<file path="config.mk">
export PLATFORM = ihp-sg13g2
export DESIGN_NAME = aes128_ks_ctrl_flat
export DESIGN_NICKNAME = d
export VERILOG_FILES = /design/src/rtl/aes128_ks_ctrl_if.sv /design/src/rtl/aes128_ks_ctrl.sv /design/src/flat_wrapper.sv
export SDC_FILE = /design/constraint.sdc
export NUM_CORES = 1
export LEC_CHECK = 0
export BUFFER_PORTS_ARGS = -buffer_cell sg13g2_buf_1
export CORE_AREA = 20 20 83 86
export CTS_BUF_LIST = sg13g2_buf_8 sg13g2_buf_16
export DETAILED_ROUTE_END_ITERATION = 10
export DIE_AREA = 0 0 103 106
export PLACE_DENSITY = 0.79
export SETUP_SLACK_MARGIN = 0.3
export SLEW_MARGIN = 20
export SYNTH_ARGS = -nofsm -noshare
export SYNTH_HDL_FRONTEND = slang
export SYNTH_SLANG_ARGS = --single-unit
</file>
<file path="constraint.sdc">
create_clock -name clk -period 1.7 [get_ports clk]
set_clock_uncertainty 0.1 [all_clocks]
set_input_delay 0 -clock clk [delete_from_list [all_inputs] [get_ports clk]]
set_output_delay 0 -clock clk [all_outputs]
set_load 0.005 [all_outputs]
</file>
<file path="src/rtl/aes128_ks_ctrl_if.sv">
// Control bus between the AES-128 key-schedule sequencer and its surroundings.
// The abort signal exists only when KS_ABORT_EN is defined.
interface aes128_ks_ctrl_if #(
  parameter int d = 2
);
  logic           start;
  logic           busy;
  logic           key_sel;
  logic           key_reg_en;
  logic [8*d-1:0] sh_RCON;
  logic           rk_valid;
  logic [3:0]     rk_idx;
  logic           done;
`ifdef KS_ABORT_EN
  logic           abort;
`endif

  modport master (
    input  start,
`ifdef KS_ABORT_EN
    input  abort,
`endif
    output busy, key_sel, key_reg_en, sh_RCON, rk_valid, rk_idx, done
  );

  modport slave (
    output start,
`ifdef KS_ABORT_EN
    output abort,
`endif
    input  busy, key_sel, key_reg_en, sh_RCON, rk_valid, rk_idx, done
  );
endinterface

</file>
<file path="src/rtl/aes128_ks_ctrl.sv">
// Sequencer for a masked AES-128 key-schedule round datapath (d shares, LATENCY-cycle rounds).
// Optional feature: define KS_ABORT_EN to add the abort input.
module aes128_ks_ctrl #(
  parameter int d       = 2,
  parameter int LATENCY = 6
) (
  input  logic              clk,
  input  logic              rst,
  aes128_ks_ctrl_if.master  ks
);
  typedef enum logic [1:0] {IDLE, ROUND, DONE} state_t;

  localparam int            CW       = (LATENCY > 1) ? $clog2(LATENCY) : 1;
  localparam logic [CW-1:0] CNT_LAST = CW'(LATENCY - 1);

  state_t         state;
  logic [3:0]     round;
  logic [CW-1:0]  cnt;
  logic [7:0]     rcon;
  logic           busy_r;
  logic           rk_valid_r;
  logic [3:0]     rk_idx_r;
  logic           done_r;
  logic           abort_i;
  logic           capture;
  logic [8*d-1:0] rcon_sh;

`ifdef KS_ABORT_EN
  assign abort_i = ks.abort;
`else
  assign abort_i = 1'b0;
`endif

  assign capture = (state == ROUND) && (cnt == CNT_LAST);

  // Share 0 of every RCON bit carries the constant, remaining shares are zero.
  always_comb begin
    rcon_sh = '0;
    for (int unsigned b = 0; b < 8; b++) begin
      rcon_sh[b*d] = rcon[b];
    end
  end

  always_comb begin
    ks.key_sel    = 1'b0;
    ks.key_reg_en = 1'b0;
    ks.sh_RCON    = '0;
    case (state)
      IDLE: begin
        ks.key_sel    = 1'b1;
        ks.key_reg_en = ks.start;
      end
      ROUND: begin
        if (capture) begin
          ks.sh_RCON = rcon_sh;
          if (!abort_i) begin
            ks.key_reg_en = 1'b1;
          end
        end
      end
      default: ;
    endcase
  end

  always_ff @(posedge clk or posedge rst) begin
    if (rst) begin
      state      <= IDLE;
      round      <= '0;
      cnt        <= '0;
      rcon       <= 8'h01;
      busy_r     <= 1'b0;
      rk_valid_r <= 1'b0;
      rk_idx_r   <= '0;
      done_r     <= 1'b0;
    end else begin
      rk_valid_r <= 1'b0;
      done_r     <= 1'b0;
      case (state)
        IDLE: begin
          if (ks.start) begin
            state      <= ROUND;
            round      <= 4'd1;
            cnt        <= '0;
            rcon       <= 8'h01;
            busy_r     <= 1'b1;
            rk_valid_r <= 1'b1;
            rk_idx_r   <= '0;
          end
        end
        ROUND: begin
          if (abort_i) begin
            state  <= IDLE;
            round  <= '0;
            cnt    <= '0;
            rcon   <= 8'h01;
            busy_r <= 1'b0;
          end else if (capture) begin
            cnt        <= '0;
            rcon       <= {rcon[6:0], 1'b0} ^ (rcon[7] ? 8'h1B : 8'h00);
            rk_valid_r <= 1'b1;
            rk_idx_r   <= round;
            if (round == 4'd10) begin
              state  <= DONE;
              done_r <= 1'b1;
            end else begin
              round <= round + 4'd1;
            end
          end else begin
            cnt <= cnt + 1'b1;
          end
        end
        DONE: begin
          state  <= IDLE;
          round  <= '0;
          cnt    <= '0;
          rcon   <= 8'h01;
          busy_r <= 1'b0;
        end
        default: state <= IDLE;
      endcase
    end
  end

  assign ks.busy     = busy_r;
  assign ks.rk_valid = rk_valid_r;
  assign ks.rk_idx   = rk_idx_r;
  assign ks.done     = done_r;
endmodule

</file>
<file path="src/flat_wrapper.sv">
// flat-port wrapper written by rule: the top's interface ports become plain ports
module aes128_ks_ctrl_flat 
#(
  parameter int d       = 2,
  parameter int LATENCY = 6
)
  (clk, rst, ks_start, ks_busy, ks_key_sel, ks_key_reg_en, ks_sh_RCON, ks_rk_valid, ks_rk_idx, ks_done);
  aes128_ks_ctrl_if #(.d(d)) ks_i ();
  input  logic clk;
  input  logic rst;
  input wire logic [$bits(ks_i.start)-1:0] ks_start;
  output wire logic [$bits(ks_i.busy)-1:0] ks_busy;
  output wire logic [$bits(ks_i.key_sel)-1:0] ks_key_sel;
  output wire logic [$bits(ks_i.key_reg_en)-1:0] ks_key_reg_en;
  output wire logic [$bits(ks_i.sh_RCON)-1:0] ks_sh_RCON;
  output wire logic [$bits(ks_i.rk_valid)-1:0] ks_rk_valid;
  output wire logic [$bits(ks_i.rk_idx)-1:0] ks_rk_idx;
  output wire logic [$bits(ks_i.done)-1:0] ks_done;
  assign ks_i.start = ks_start;
  assign ks_busy = ks_i.busy;
  assign ks_key_sel = ks_i.key_sel;
  assign ks_key_reg_en = ks_i.key_reg_en;
  assign ks_sh_RCON = ks_i.sh_RCON;
  assign ks_rk_valid = ks_i.rk_valid;
  assign ks_rk_idx = ks_i.rk_idx;
  assign ks_done = ks_i.done;
  aes128_ks_ctrl #(.d(d), .LATENCY(LATENCY)) u_core (.clk(clk), .rst(rst), .ks(ks_i));
endmodule
</file>
== Yosys cells after proc, flatten, opt, wreduce, memory -nomap -nowiden ==
Index checks and enable logic that the tools add are counted.

* Reductions and logical operators: 11
* Muxes and demuxes: 30
* Equal/unequal tests: 8
* Add/subtract/negate cells: 2
* Bitwise operators: 1

{| class="wikitable"
|+ Operators by type and width
! operator !! number
|-
| $pmux W8 S3 || 1
|-
| $mux W4 || 5
|-
| $mux W16 || 1
|-
| $mux W8 || 2
|-
| $mux W15 || 1
|-
| $pmux W4 S3 || 1
|-
| $pmux W3 S3 || 1
|-
| $reduce_and A3 Y1 || 3
|-
| $pmux W4 S2 || 1
|-
| $xor A8 B8 Y8 || 1
|-
| $mux W1 || 7
|-
| $mux W2 || 3
|-
| $mux W3 || 2
|-
| $ne A2 B2 Y1 const B || 3
|-
| $pmux W1 S2 || 3
|-
| $mux W5 || 1
|-
| $add A4 B1 Y4 const B || 1
|-
| $eq A4 B4 Y1 const B || 1
|-
| $pmux W2 S2 || 1
|-
| $reduce_and A2 Y1 || 2
|-
| $reduce_and A4 Y1 || 1
|-
| $reduce_bool A2 Y1 || 2
|-
| $add A3 B1 Y3 const B || 1
|-
| $eq A3 B3 Y1 const B || 1
|-
| 6 further kinds || 6
|}

* Logic and storage cells: 60
* Register bits after elaboration: 24

== Longest topological paths before layout ==
Gate-level depths: netlist of the first run.

* Depth after elaboration: 4
* Mapped depth: 6

== Least setup slack after synthesis of the first run ==
No wires, ideal clock.

* Path kind: flip-flop to flip-flop
* Start point: register u_core.state[0]
* End point: register u_core.rcon[5]
* Data arrival time: 764 ps
* Buffers on the path: 1
* Slack: 717 ps
* Period minus slack after synthesis: 983 ps
* Cell stages (with the launch flop): 6
* Data required time: 1,481 ps
* Cells stage by stage: dfrbpq_1 nand2_2 or3_1 buf_4 and2_2 a21o_1

* Cells in the longest elaborated chain, start to end: 4

{| class="wikitable"
|+ Ends and longest elaborated chain
! what !! line !! RTL
|-
| start: declaration || aes128_ks_ctrl.sv:16 || <nowiki>state_t state;</nowiki>
|-
| start signal: assignment || aes128_ks_ctrl.sv:67 || <nowiki>state <= IDLE;</nowiki>
|-
| start signal: assignment || aes128_ks_ctrl.sv:81 || <nowiki>state <= ROUND;</nowiki>
|-
| start signal: assignment || aes128_ks_ctrl.sv:92 || <nowiki>state <= IDLE;</nowiki>
|-
| $eq A2 B1 Y1 || aes128_ks_ctrl.sv:34, aes128_ks_ctrl.sv:78 ||
|-
| $logic_and A1 B1 Y1 || aes128_ks_ctrl.sv:34 || <nowiki>assign capture = (state == ROUND) && (cnt == CNT_LAST);</nowiki>
|-
| $ne A2 B1 Y1 (no source line) || - ||
|-
| $reduce_and A3 Y1 (no source line) || - ||
|-
| end signal: assignment || aes128_ks_ctrl.sv:99 || <nowiki>rcon <= {rcon[6:0], 1'b0} ^ (rcon[7] ? 8'h1B : 8'h00);</nowiki>
|-
| end: declaration || aes128_ks_ctrl.sv:19 || <nowiki>logic [7:0] rcon;</nowiki>
|}

Several ways; a longest one is shown, not always the timed one.
A chain may end at the register's enable or synchronous reset.

== Worst setup path after layout of the first run ==
* Start point: register u_core.state[0]
* End point: output port ks_sh_RCON[10]

* Cells in the longest elaborated chain, start to end: 4

{| class="wikitable"
|+ Ends and longest elaborated chain
! what !! line !! RTL
|-
| $eq A2 B1 Y1 (*) || aes128_ks_ctrl.sv:34, aes128_ks_ctrl.sv:48 ||
|-
| $logic_and A1 B1 Y1 || aes128_ks_ctrl.sv:34 ||
|-
| $mux W15 || aes128_ks_ctrl.sv:54 || <nowiki>if (capture) begin</nowiki>
|-
| $mux W16 (*) || aes128_ks_ctrl.sv:48 || <nowiki>case (state)</nowiki>
|-
| end: declaration || flat_wrapper.sv:15 || <nowiki>output wire logic [$bits(ks_i.sh_RCON)-1:0] ks_sh_RCON;</nowiki>
|}

Every way passes the cells marked *; elsewhere a longest branch is shown, timed or not.

==> results of run 1 <==
==> registers in the layout (all words and copies together) (netlist names) <==
register            cells
u_core.ks.done          1
u_core.cnt              3
u_core.ks.rk_valid      1
u_core.state            2
u_core.ks.rk_idx        4
u_core.round            4
u_core.rcon             8
u_core.ks.busy          1
==> kinds of logic after synthesis <==
logic type / after synthesis / synth area share, %
and+or+nand+nor: 46 / 19.7
other: 1 / 0.340
muxes: 1 / 0.850
buffers and inverters: 21 / 7.74
xor gates and xnor gates: 3 / 2.04
AOI/OAI and AO/OA: 29 / 14.2
DFF: 24 / 55.1
==> cells in the final DEF (no fill, tap or decap), types with 2 or more instances in the layout <==
| cell | instances |
|---|---|
| a21o_1 | 9 |
| a21oi_1 | 5 |
| a22oi_1 | 4 |
| and2_1 | 9 |
| buf_1 | 27 |
| buf_8 | 5 |
| dfrbpq_1 | 24 |
| inv_1 | 8 |
| nand2_1 | 3 |
| nand2b_1 | 2 |
| nand3_1 | 8 |
| nor2_1 | 9 |
| nor3_1 | 7 |
| o21ai_1 | 11 |
| tielo | 8 |
| xnor2_1 | 2 |
==> power by group through the flow <==
stage	Sequential [mW]	Combinational [mW]	Clock, mW
global placement	1.13	0.393	0
CTS	1.13	0.413	0.353
global route	1.15	0.460	0.375
floorplan	1.10	0.329	0
detailed placement	1.14	0.408	0
finish	1.13	0.409	0.343
==> worst max path at each step <==
| stage | start | end | cells past startpoint |
|---|---|---|---|
| after floorplan | u_core.state[0]$_DFFE_PP0P_ | u_core.rcon[5]$_DFFE_PP0P_ | 5 |
| after global placement | u_core.state[1]$_DFFE_PP0P_ | u_core.rcon[6]$_DFFE_PP0P_ | 3 |
| after detailed placement | u_core.state[0]$_DFFE_PP0P_ | u_core.rcon[5]$_DFFE_PP0P_ | 5 |
| after CTS | u_core.state[0]$_DFFE_PP0P_ | ks_sh_RCON[10] | 5 |
| after global routing | u_core.state[0]$_DFFE_PP0P_ | ks_sh_RCON[10] | 5 |
| final | u_core.state[0]$_DFFE_PP0P_ | ks_sh_RCON[10] | 5 |
==> routing by layer <==
layer / vias up / part of all wire, % / global-route usage, %
Metal1: 480 / - / -
Metal2: 386 / 50 / 12.6
Metal3: 10 / 48 / 7.70
Metal4: 0 / 1.4 / 0
Metal5: - / 0 / 0
==> stage by stage <==
step | setup WS, ns | power, mW
2_1_floorplan | 0.717 | 1.43
3_3_place_gp | 0.616 | 1.52
3_5_place_dp | 0.569 | 1.54
4_1_cts | 0.521 | 1.89
5_1_grt | 0.417 | 1.98
6_report | 0.526 | 1.88
==> critical path, cell delays in order, from the launching register on <==
cell and delay (ns):
dfrbpq_1 0.26, nand2_2 0.13, nor3_2 0.14, buf_1 0.18, and2_1 0.14, buf_1 0.08
==> area by class of cell <==
class | count | share of cell area, %
Inverter | 8 | 1.82
Timing Repair Buffer | 28 | 8.87
Sequential cell | 24 | 49.1
Tie cell | 8 | 2.43
Clock buffer | 5 | 4.93
Multi-Input combinational cell | 79 | 32.8
==> metrics, run 1 <==
status completed; fin util between 60% and 70%; fin crit share slightly below 70%; count leader, synth dfrbpq_1; Die Width between 100 and 150 um; Tot GR Track Use 4.88%; detail-routed via count per cell just under 6; vias in the first global route a little over 900; worst r2r path cells 5; full die area ~11000 um^2; hpwl dp 2710 um; Post-Syn Area per Cell approximately 17 um^2; FF+latch count, synth 24; register area roughly 1200 um^2; Hold Violations, Final 0; switching share of total power between 20% and 30%; Pint about 1.4 mW; Setup violations, final 0; H-tree lvl count 2; Synth cell types 28; unrepaired setup endpoints after global routing false; DRT Metal2 WL around 1700 um; CTS root buffer buf_8; synth top area cells dfrbpq_1 (55%), a21o_1 (5.4%), o21ai_1 (4.7%), and2_1 (3.8%), nand3_1 (3.4%); via count just under 900; Hold Worst Slack around 0.063 ns; min Tclk post-route between 1 and 1.5 ns; drt total wl roughly 3400 um; Port-buffer cells 19; ys flop type dfrbpq_1; CP Capture Type primary output; Clk pwr share a little under a fifth; worst r2r dst u_core.rcon[5]$_DFFE_PP0P_; CTS Buf Count 5; Max-slew headroom about 86%; pwr dens 785 nW/um^2; HP Class in -> async; Logic pwr share approximately 22%; Starting DRT DRC Count 77; first-pass GRT wire length 5620 um; CTS tree done; Post-DRT Antenna Nets 0; Post-Syn Area approximately 2100 um^2; Metal4 wire length roughly 49 um; worst skew pair latency around 0.14 ns; drt drc 0; Max Cap Violations 0; sequential area share after synthesis 55.1%; Routed wire per std cell between 20 and 25 um; Max FO, Critical Path 8; Finished Cell Area ~2400 um^2; worst ir drop on vdd around 5.5 mV; tap cells 0; Arr. time, crit path about 1.1 ns; Synth area leader dfrbpq_1; share of total power in sequential cells ~60%; fillcell total about 200; Fmax ~0.85 GHz; Cells after Synth approximately 130; Ys Warns 1; Rows 16; # diodes 0; synth-to-layout area growth 12.2%; post-cts gate resize count 0; Final nets 157; CTS Sinks 24; share of the synthesized area in the top cell type 55.1%; TritonRoute pass-1 iters 4; Leakage 98.4 nW; fin cells roughly 150; Die Span Y approximately 110 um; wire length on Metal3 1640 um; critical setup path kind reg -> out; Critical Path Start Type flop; largest net degree at the start of global routing 9; slew at the pin with the worst max-slew slack between 0.3 and 0.4 ns; Initial Util a little under three fifths; CORE AREA ~3800 um^2; top cells by count, synth dfrbpq_1 (24), o21ai_1 (11); GRT overflow 0; dpl cell area around 2300 um^2; antenna violations before repair 0; max-fanout violation count 0; Post-CTS Setup Inserts 0; CTS Hold Bufs 1; max-slew violations 0; multi-input logic area about 790 um^2; clock buffer depth 2; R2R Setup Slk 0.56 ns; required time worst endpoint between 1.5 and 2 ns; GP Congestion between 0.5 and 0.6; clock-pin slew on the worst setup and hold paths roughly 0.030 ns; layout cell share with drive strength beyond 1 roughly 6.6%; Switch Pwr 438 uW; Top Ports 28; worst r2r src u_core.state[0]$_DFFE_PP0P_; dpl cells ~150; Setup TNS Final 0 ns
Note: power is estimated with default switching activity, not from simulation.
==> inputs of run 2 (changes only) <==
Settings changed: ABC_AREA set to 1, CORE_AREA 20 20 83 86 to unset, CORE_MARGIN set to 20, CORE_UTILIZATION set to 48, DIE_AREA 0 0 103 106 to unset, PLACE_DENSITY 0.79 to 0.73.
Clock period 1.7 ns to 1 ns, I/O delays scaled along.
==> run 2 against run 1 <==
Against the previous run: the run now ends with hold timing, setup timing unresolved; first-iteration DRC count is 1.3% lower; sequential power is 9.7% higher; flip-flop and latch count stayed put; sequential share of layout area is 6.6 points lower; critical path depth is 2 higher.
==> metrics, run 2 <==
Leakage 99.2 nW (+0.84%); Max FO, Critical Path 4 (-4); worst skew pair latency 0.14 ns (about the same); Pint 1.62 mW (+12%); Post-Syn Area 2100 um^2 (-1.4%); Setup TNS Final -0.111 ns (-0.111 ns); Hold Violations, Final 1 (+1); most common cell after layout, fill and taps aside buf_1; CTS Buf Count 5 (unchanged); fin crit share 102%; number of flip-flops in the largest register 8 (unchanged); sequential area share after synthesis 55.9% (+0.76 points); max-slew violations 0 (unchanged); Finished Cell Area 2780 um^2 (+16%); clock-pin slew on the worst setup and hold paths 0.03 ns (about the same); detail-routed via count per cell 5.22 (-9.5%); Starting DRT DRC Count 76 (-1.3%); Arr. time, crit path 0.95 ns (-0.12 ns); Logic pwr share 1.2% (-21 points); synth-to-layout area growth 32.2%; Synth cell types 21 (-25%); share of the synthesized area in the top cell type 55.9% (+0.76 points); Ys Warns 1 (unchanged); Setup violations, final 10 (+10); wire length on Metal3 1810 um (+10%); Synth area leader dfrbpq_1; Tot GR Track Use 5.24% (+0.36 points); count leader, synth nand2_1; drt drc 0 (unchanged); CTS root buffer buf_8; max-fanout violation count 0 (unchanged); Switch Pwr 259 uW (-41%); Initial Util 52.9% (-3.6 points); fin util 70.0% (+6.6 points); CP Capture Type flop; top cells by count, synth nand2_1 (30), dfrbpq_1 (24), nor2b_1 (12); unrepaired setup endpoints after global routing true; required time worst endpoint 0.93 ns (-0.67 ns); hpwl dp 2990 um (+10%); largest net degree at the start of global routing 9 (unchanged); critical setup path kind reg -> reg; Critical Path Start Type flop; Rows 16 (unchanged); switching share of total power 13.8% (-9.5 points); H-tree lvl count 2 (unchanged); via count 986 (+13%); Die Width 106 um (+3.1%); ys flop type dfrbpq_1; Metal4 wire length 158 um (+220%); CTS tree done; post-place setup slack -0.0208 ns (-0.590 ns); first-pass GRT wire length 6240 um (+11%); Clk pwr share 32.9% (+15 points); Routed wire per std cell 21.8 um (-3.1%); dpl cell area 2350 um^2 (+4.0%); slowest stage delay, CP 0.21 ns (-0.05 ns); Max-slew headroom 91.4% (+5.2 points); Biggest register u_core.rcon; slew at the pin with the worst max-slew slack 0.215 ns (-0.131 ns); Port-buffer cells 19 (unchanged); synth top area cells dfrbpq_1 (56%), nand2_1 (10%), nor2b_1 (5.2%), o21ai_1 (4.7%), a21o_1 (3.0%); Top Ports 28 (unchanged); full die area 11300 um^2 (+3.3%); dpl cells 161 (+10%); GP Congestion 0.495 (-2.8%); Fmax approximately 0.98 GHz; failing checks hold timing, setup timing; CTS Sinks 24 (unchanged); clock buffer depth 2 (unchanged); layout cell share with drive strength beyond 1 36.0% (+29 points); pwr dens 674 nW/um^2 (-14%); # diodes 0 (unchanged); Final nets 191 (+22%); Die Span Y 106 um (+0.20%); FF+latch count, synth 24 (unchanged); share of total power in sequential cells 65.9% (+5.9 points); DRT Metal2 WL 2160 um (+25%); fin cells 189 (+24%); commonest cells after routing, fill and taps aside buf_1 (29), dfrbpq_1 (20), nand2_1 (18); TritonRoute pass-1 iters 4 (unchanged); worst ir drop on vdd 10.4 mV (+90%); vias in the first global route 1022 (+12%); drt total wl 4120 um (+21%); GRT overflow 0 (unchanged); Hold Worst Slack -0.0428 ns (-0.105 ns); Cells after Synth 133 (+6.4%); antenna violations before repair 0 (unchanged); CP max stage cell dfrbpq_1; PnR Total Power 1.88 mW (-0.12%); CORE AREA 3980 um^2 (+5.4%); Post-Syn Area per Cell 15.8 um^2 (-7.3%); Max Cap Violations 0 (unchanged); crit-path cells nand3_1 > buf_2 > nand2_2 > nand2_2 > nor2b_2 > nand2_1 > nand2_1; HP Class in -> reg; tap cells 0 (unchanged); worst setup margin -0.0218 ns (-0.547 ns); status finished, violations left; min Tclk post-route between 1 and 1.5 ns; Post-DRT Antenna Nets 0 (unchanged)
## run 2: changes by cell type after synthesis, moves of 3 or more
cell | before | now
a21o_1 | 9 | 5
a22oi_1 | 4 | 1
and2_1 | 9 | 0
inv_1 | 8 | 11
nand2_1 | 3 | 30
nand3_1 | 8 | 5
nor2b_1 | 1 | 12
nor3_1 | 7 | 1
## run 2: final cells by class
type	count	area (um^2)
clock buffers	5	118
clock inverters	3	16.3
fillers	172	1190
inverters	14	103
multi-input cells	85	855
flip-flops and latches	24	1180
tie cells	8	58.1
repair buffers	50	450
## run 2: cell families after synthesis
group / after synthesis / share of synthesized area, %
AND/OR/NAND/NOR: 61 / 23.8
flip-flops: 24 / 55.9
buffers and inverters: 23 / 7.67
AO/OA/AOI/OAI: 20 / 9.57
XOR/XNOR: 4 / 2.76
other: 1 / 0.345
## run 2: path summary, 6_finish.rpt
path                                            startpoint                         endpoint  slack, ns  cells past startpoint
max in group asynchronous                              rst  u_core.ks.rk_idx[3]$_DFFE_PP0P_       0.49                      3
worst max-delay path             u_core.cnt[2]$_DFFE_PP0P_      u_core.round[2]$_DFFE_PP0P_      -0.02                      7
min in group asynchronous                              rst       u_core.rcon[6]$_DFFE_PP0P_       0.02                      2
worst max register to register   u_core.cnt[2]$_DFFE_PP0P_      u_core.round[2]$_DFFE_PP0P_      -0.02                      7
worst min-delay path                              ks_start      u_core.state[0]$_DFFE_PP0P_      -0.04                      3
worst min register to register  u_core.ks.busy$_DFFE_PP0P_       u_core.ks.busy$_DFFE_PP0P_       0.19                      2
## run 2: repair_timing
action,CTS,global route
resized for setup,22,20
setup endpoints to repair,33,34
setup buffers,16,4
hold endpoints to repair,1,1
pin swaps,5,7
cloned,0,0
## run 2: critical path, delay by kind of cell, from the launching register on
kind                   cells  cell delay [ns]
and+or+nand+nor            6             0.49
DFF                        1             0.21
buffers and inverters      1             0.11
## run 2: metal layers
layer   part of all wire, %  GRT usage, %
Metal5                    0             0
Metal4                  3.8         0.132
Metal3                   44          8.23
Metal2                   52          13.3
## run 2: power groups by stage
stage	clock network, mW	logic [mW]	registers [mW]
final	0.618	0.0228	1.24
after global routing	0.663	0.0265	1.24
after CTS	0.626	0.0211	1.24
after detailed placement	0	0.0211	1.24
after global placement	0	0.0208	1.24
after floorplan	0	0.0180	1.24
==> inputs of run 3 (changes only) <==
Settings changed: ABC_AREA 1 to 0, CAP_MARGIN set to 15.
==> run 3 against run 2 <==
Against the previous run: via count up 12%; wire length up 11%; total power up 91%; largest cell class unchanged; the flow finishes with violations (setup timing); clock-buffer cell count unchanged; worst setup slack worse by 0.038 ns; core utilization up 2.8 points; first-iteration DRC count up 9.2%; register-to-register slack worse by 0.02 ns; critical endpoint is now ks_sh_RCON[6]; combinational power rose to 46 times the previous value; flip-flop and latch count unchanged; largest power group unchanged; clock power about the same.
==> metrics, run 3 (synthesis results as in run 1) <==
unrepaired setup endpoints after global routing true; max-fanout violation count 0 (unchanged); H-tree lvl count 2 (unchanged); CTS Sinks 24 (unchanged); fillcell total 175 (+1.7%); Setup violations, final 17 (+7); CP Capture Type primary output; Die Span Y 107 um (+0.43%); required time worst endpoint 0.90 ns (-0.03 ns); worst skew pair latency 0.14 ns (about the same); CTS root buffer buf_8; slowest stage delay, CP 0.20 ns (about the same); post-place setup slack -0.0459 ns (-0.0252 ns); dpl cell area 2370 um^2 (+0.77%); tap cells 0 (unchanged); Max FO, Critical Path 6 (+2); clock-pin slew on the worst setup and hold paths 0.03 ns (about the same); hpwl dp 2930 um (-2.0%); status finished, violations left; Fmax 0.944 GHz (-3.6%); min Tclk post-route 1.06 ns (+0.0379 ns); failing checks setup timing; Starting DRT DRC Count 83 (+9.2%); Leakage 93.1 nW (-6.1%); Initial Util 53.3% (+0.34 points); CTS tree done; TritonRoute pass-1 iters 4 (unchanged); drt total wl 4570 um (+11%); detail-routed via count per cell 5.84 (+12%); Max-slew headroom 91.0% (-0.46 points); Tot GR Track Use 5.56% (+0.31 points); Post-DRT Antenna Nets 0 (unchanged); Hold Violations, Final 0 (-1); Setup TNS Final -0.505 ns (-0.394 ns); worst setup margin -0.0597 ns (-0.0379 ns); wire length on Metal3 2040 um (+13%); Rows 16 (unchanged); GRT overflow 0 (unchanged); full die area 11400 um^2 (+0.86%); CTS Buf Count 5 (unchanged); Biggest register u_core.rcon; first-pass GRT wire length 6710 um (+7.6%); CORE AREA 4010 um^2 (+0.73%); fin crit share 106% (+3.8 points); # diodes 0 (unchanged); vias in the first global route 1114 (+9.0%); Metal4 wire length 154 um (-2.5%); Finished Cell Area 2920 um^2 (+4.8%); Final nets 191 (unchanged); Top cell by count, worst path buf_8; worst ir drop on vdd 18.5 mV (+78%); clock buffer depth 2 (unchanged); fin util 72.8% (+2.8 points); max-slew violations 0 (unchanged); DRT Metal2 WL 2380 um (+10%); antenna violations before repair 0 (unchanged); Critical Path Start Type flop; layout cell share with drive strength beyond 1 29.1% (-6.9 points); dpl cells 156 (-3.1%); pwr dens 1230 nW/um^2 (+82%); slew at the pin with the worst max-slew slack 0.227 ns (+0.0116 ns); via count 1104 (+12%); drt drc 0 (unchanged); largest net degree at the start of global routing 9 (unchanged); commonest cells after routing, fill and taps aside buf_1 (37), dfrbpq_1 (21), buf_2 (16); critical setup path kind reg -> out; HP Class in -> reg; Arr. time, crit path 0.96 ns (about the same); Port-buffer cells 19 (unchanged); GP Congestion 0.501 (+1.3%); number of flip-flops in the largest register 8 (unchanged); CP max stage cell dfrbpq_2; most common cell after layout, fill and taps aside buf_1; synth-to-layout area growth 36.6%; Die Width 107 um (+0.43%); Max Cap Violations 0 (unchanged); fin cells 189 (unchanged); Routed wire per std cell 24.2 um (+11%); Top Ports 28 (unchanged); crit-path cells nand2_2 > nor3_2 > buf_8 > buf_8 > and2_1 > buf_2
[run 3: worst paths after layout]
kind	start	to	slack, ns	cells past startpoint
max	u_core.state[0]$_DFFE_PP0P_	ks_sh_RCON[6]	-0.06	6
min	ks_start	u_core.ks.busy$_DFFE_PP0P_	0.001	3
max reg2reg	u_core.state[0]$_DFFE_PP0P_	u_core.round[3]$_DFFE_PP0P_	-0.04	7
min reg2reg	u_core.ks.busy$_DFFE_PP0P_	u_core.ks.busy$_DFFE_PP0P_	0.20	2
max in group asynchronous	rst	u_core.state[1]$_DFFE_PP0P_	0.39	3
min in group asynchronous	rst	u_core.rcon[3]$_DFFE_PP0P_	0.19	3
[run 3: repair_timing]
action,4_1_cts,5_1_grt
endpoints found under the setup margin,33,34
hold endpoints to repair,3,0
hold buffers,1,0
setup buffers,20,4
pin swaps,14,8
resized for setup,32,14
[run 3: final cells by class]
class | instances | area, um^2 | area share, %
inverters | 8 | 59.9 | 2.05
repair buffers | 62 | 619 | 21.2
tie cells | 8 | 58.1 | 1.99
clock buffers | 5 | 118 | 4.04
multi-input cells | 79 | 864 | 29.6
flip-flops and latches | 24 | 1180 | 40.5
clock inverters | 3 | 16.3 | 0.560
[run 3: power by group]
part / switching (mW) / internal [mW]
Combinational: 0.523 / 0.535
Clock: 0.237 / 0.378
Sequential: 0.165 / 1.75
[run 3: routing by layer]
metal	track usage (%)	vias to the layer above	part of all wire (%)
Metal2	13.6	514	52
Metal4	0	0	3.4
Metal3	9.14	36	45
Metal1	-	554	-
Metal5	0	-	0
[run 3: stage by stage]
stage	hold WS, ns	power, mW
after global placement	0.124	2.66
final	0.00128	3.58
after CTS	-0.00349	3.50
after global routing	0.0184	3.76
after floorplan	0.0199	2.46
after detailed placement	0.123	2.71
[run 3: worst max-delay path, delay by kind of cell (launching register included)]
family,cells,cell delay [ns]
AND/OR/NAND/NOR,3,0.34
buffers and inverters,3,0.27
flip-flops,1,0.20
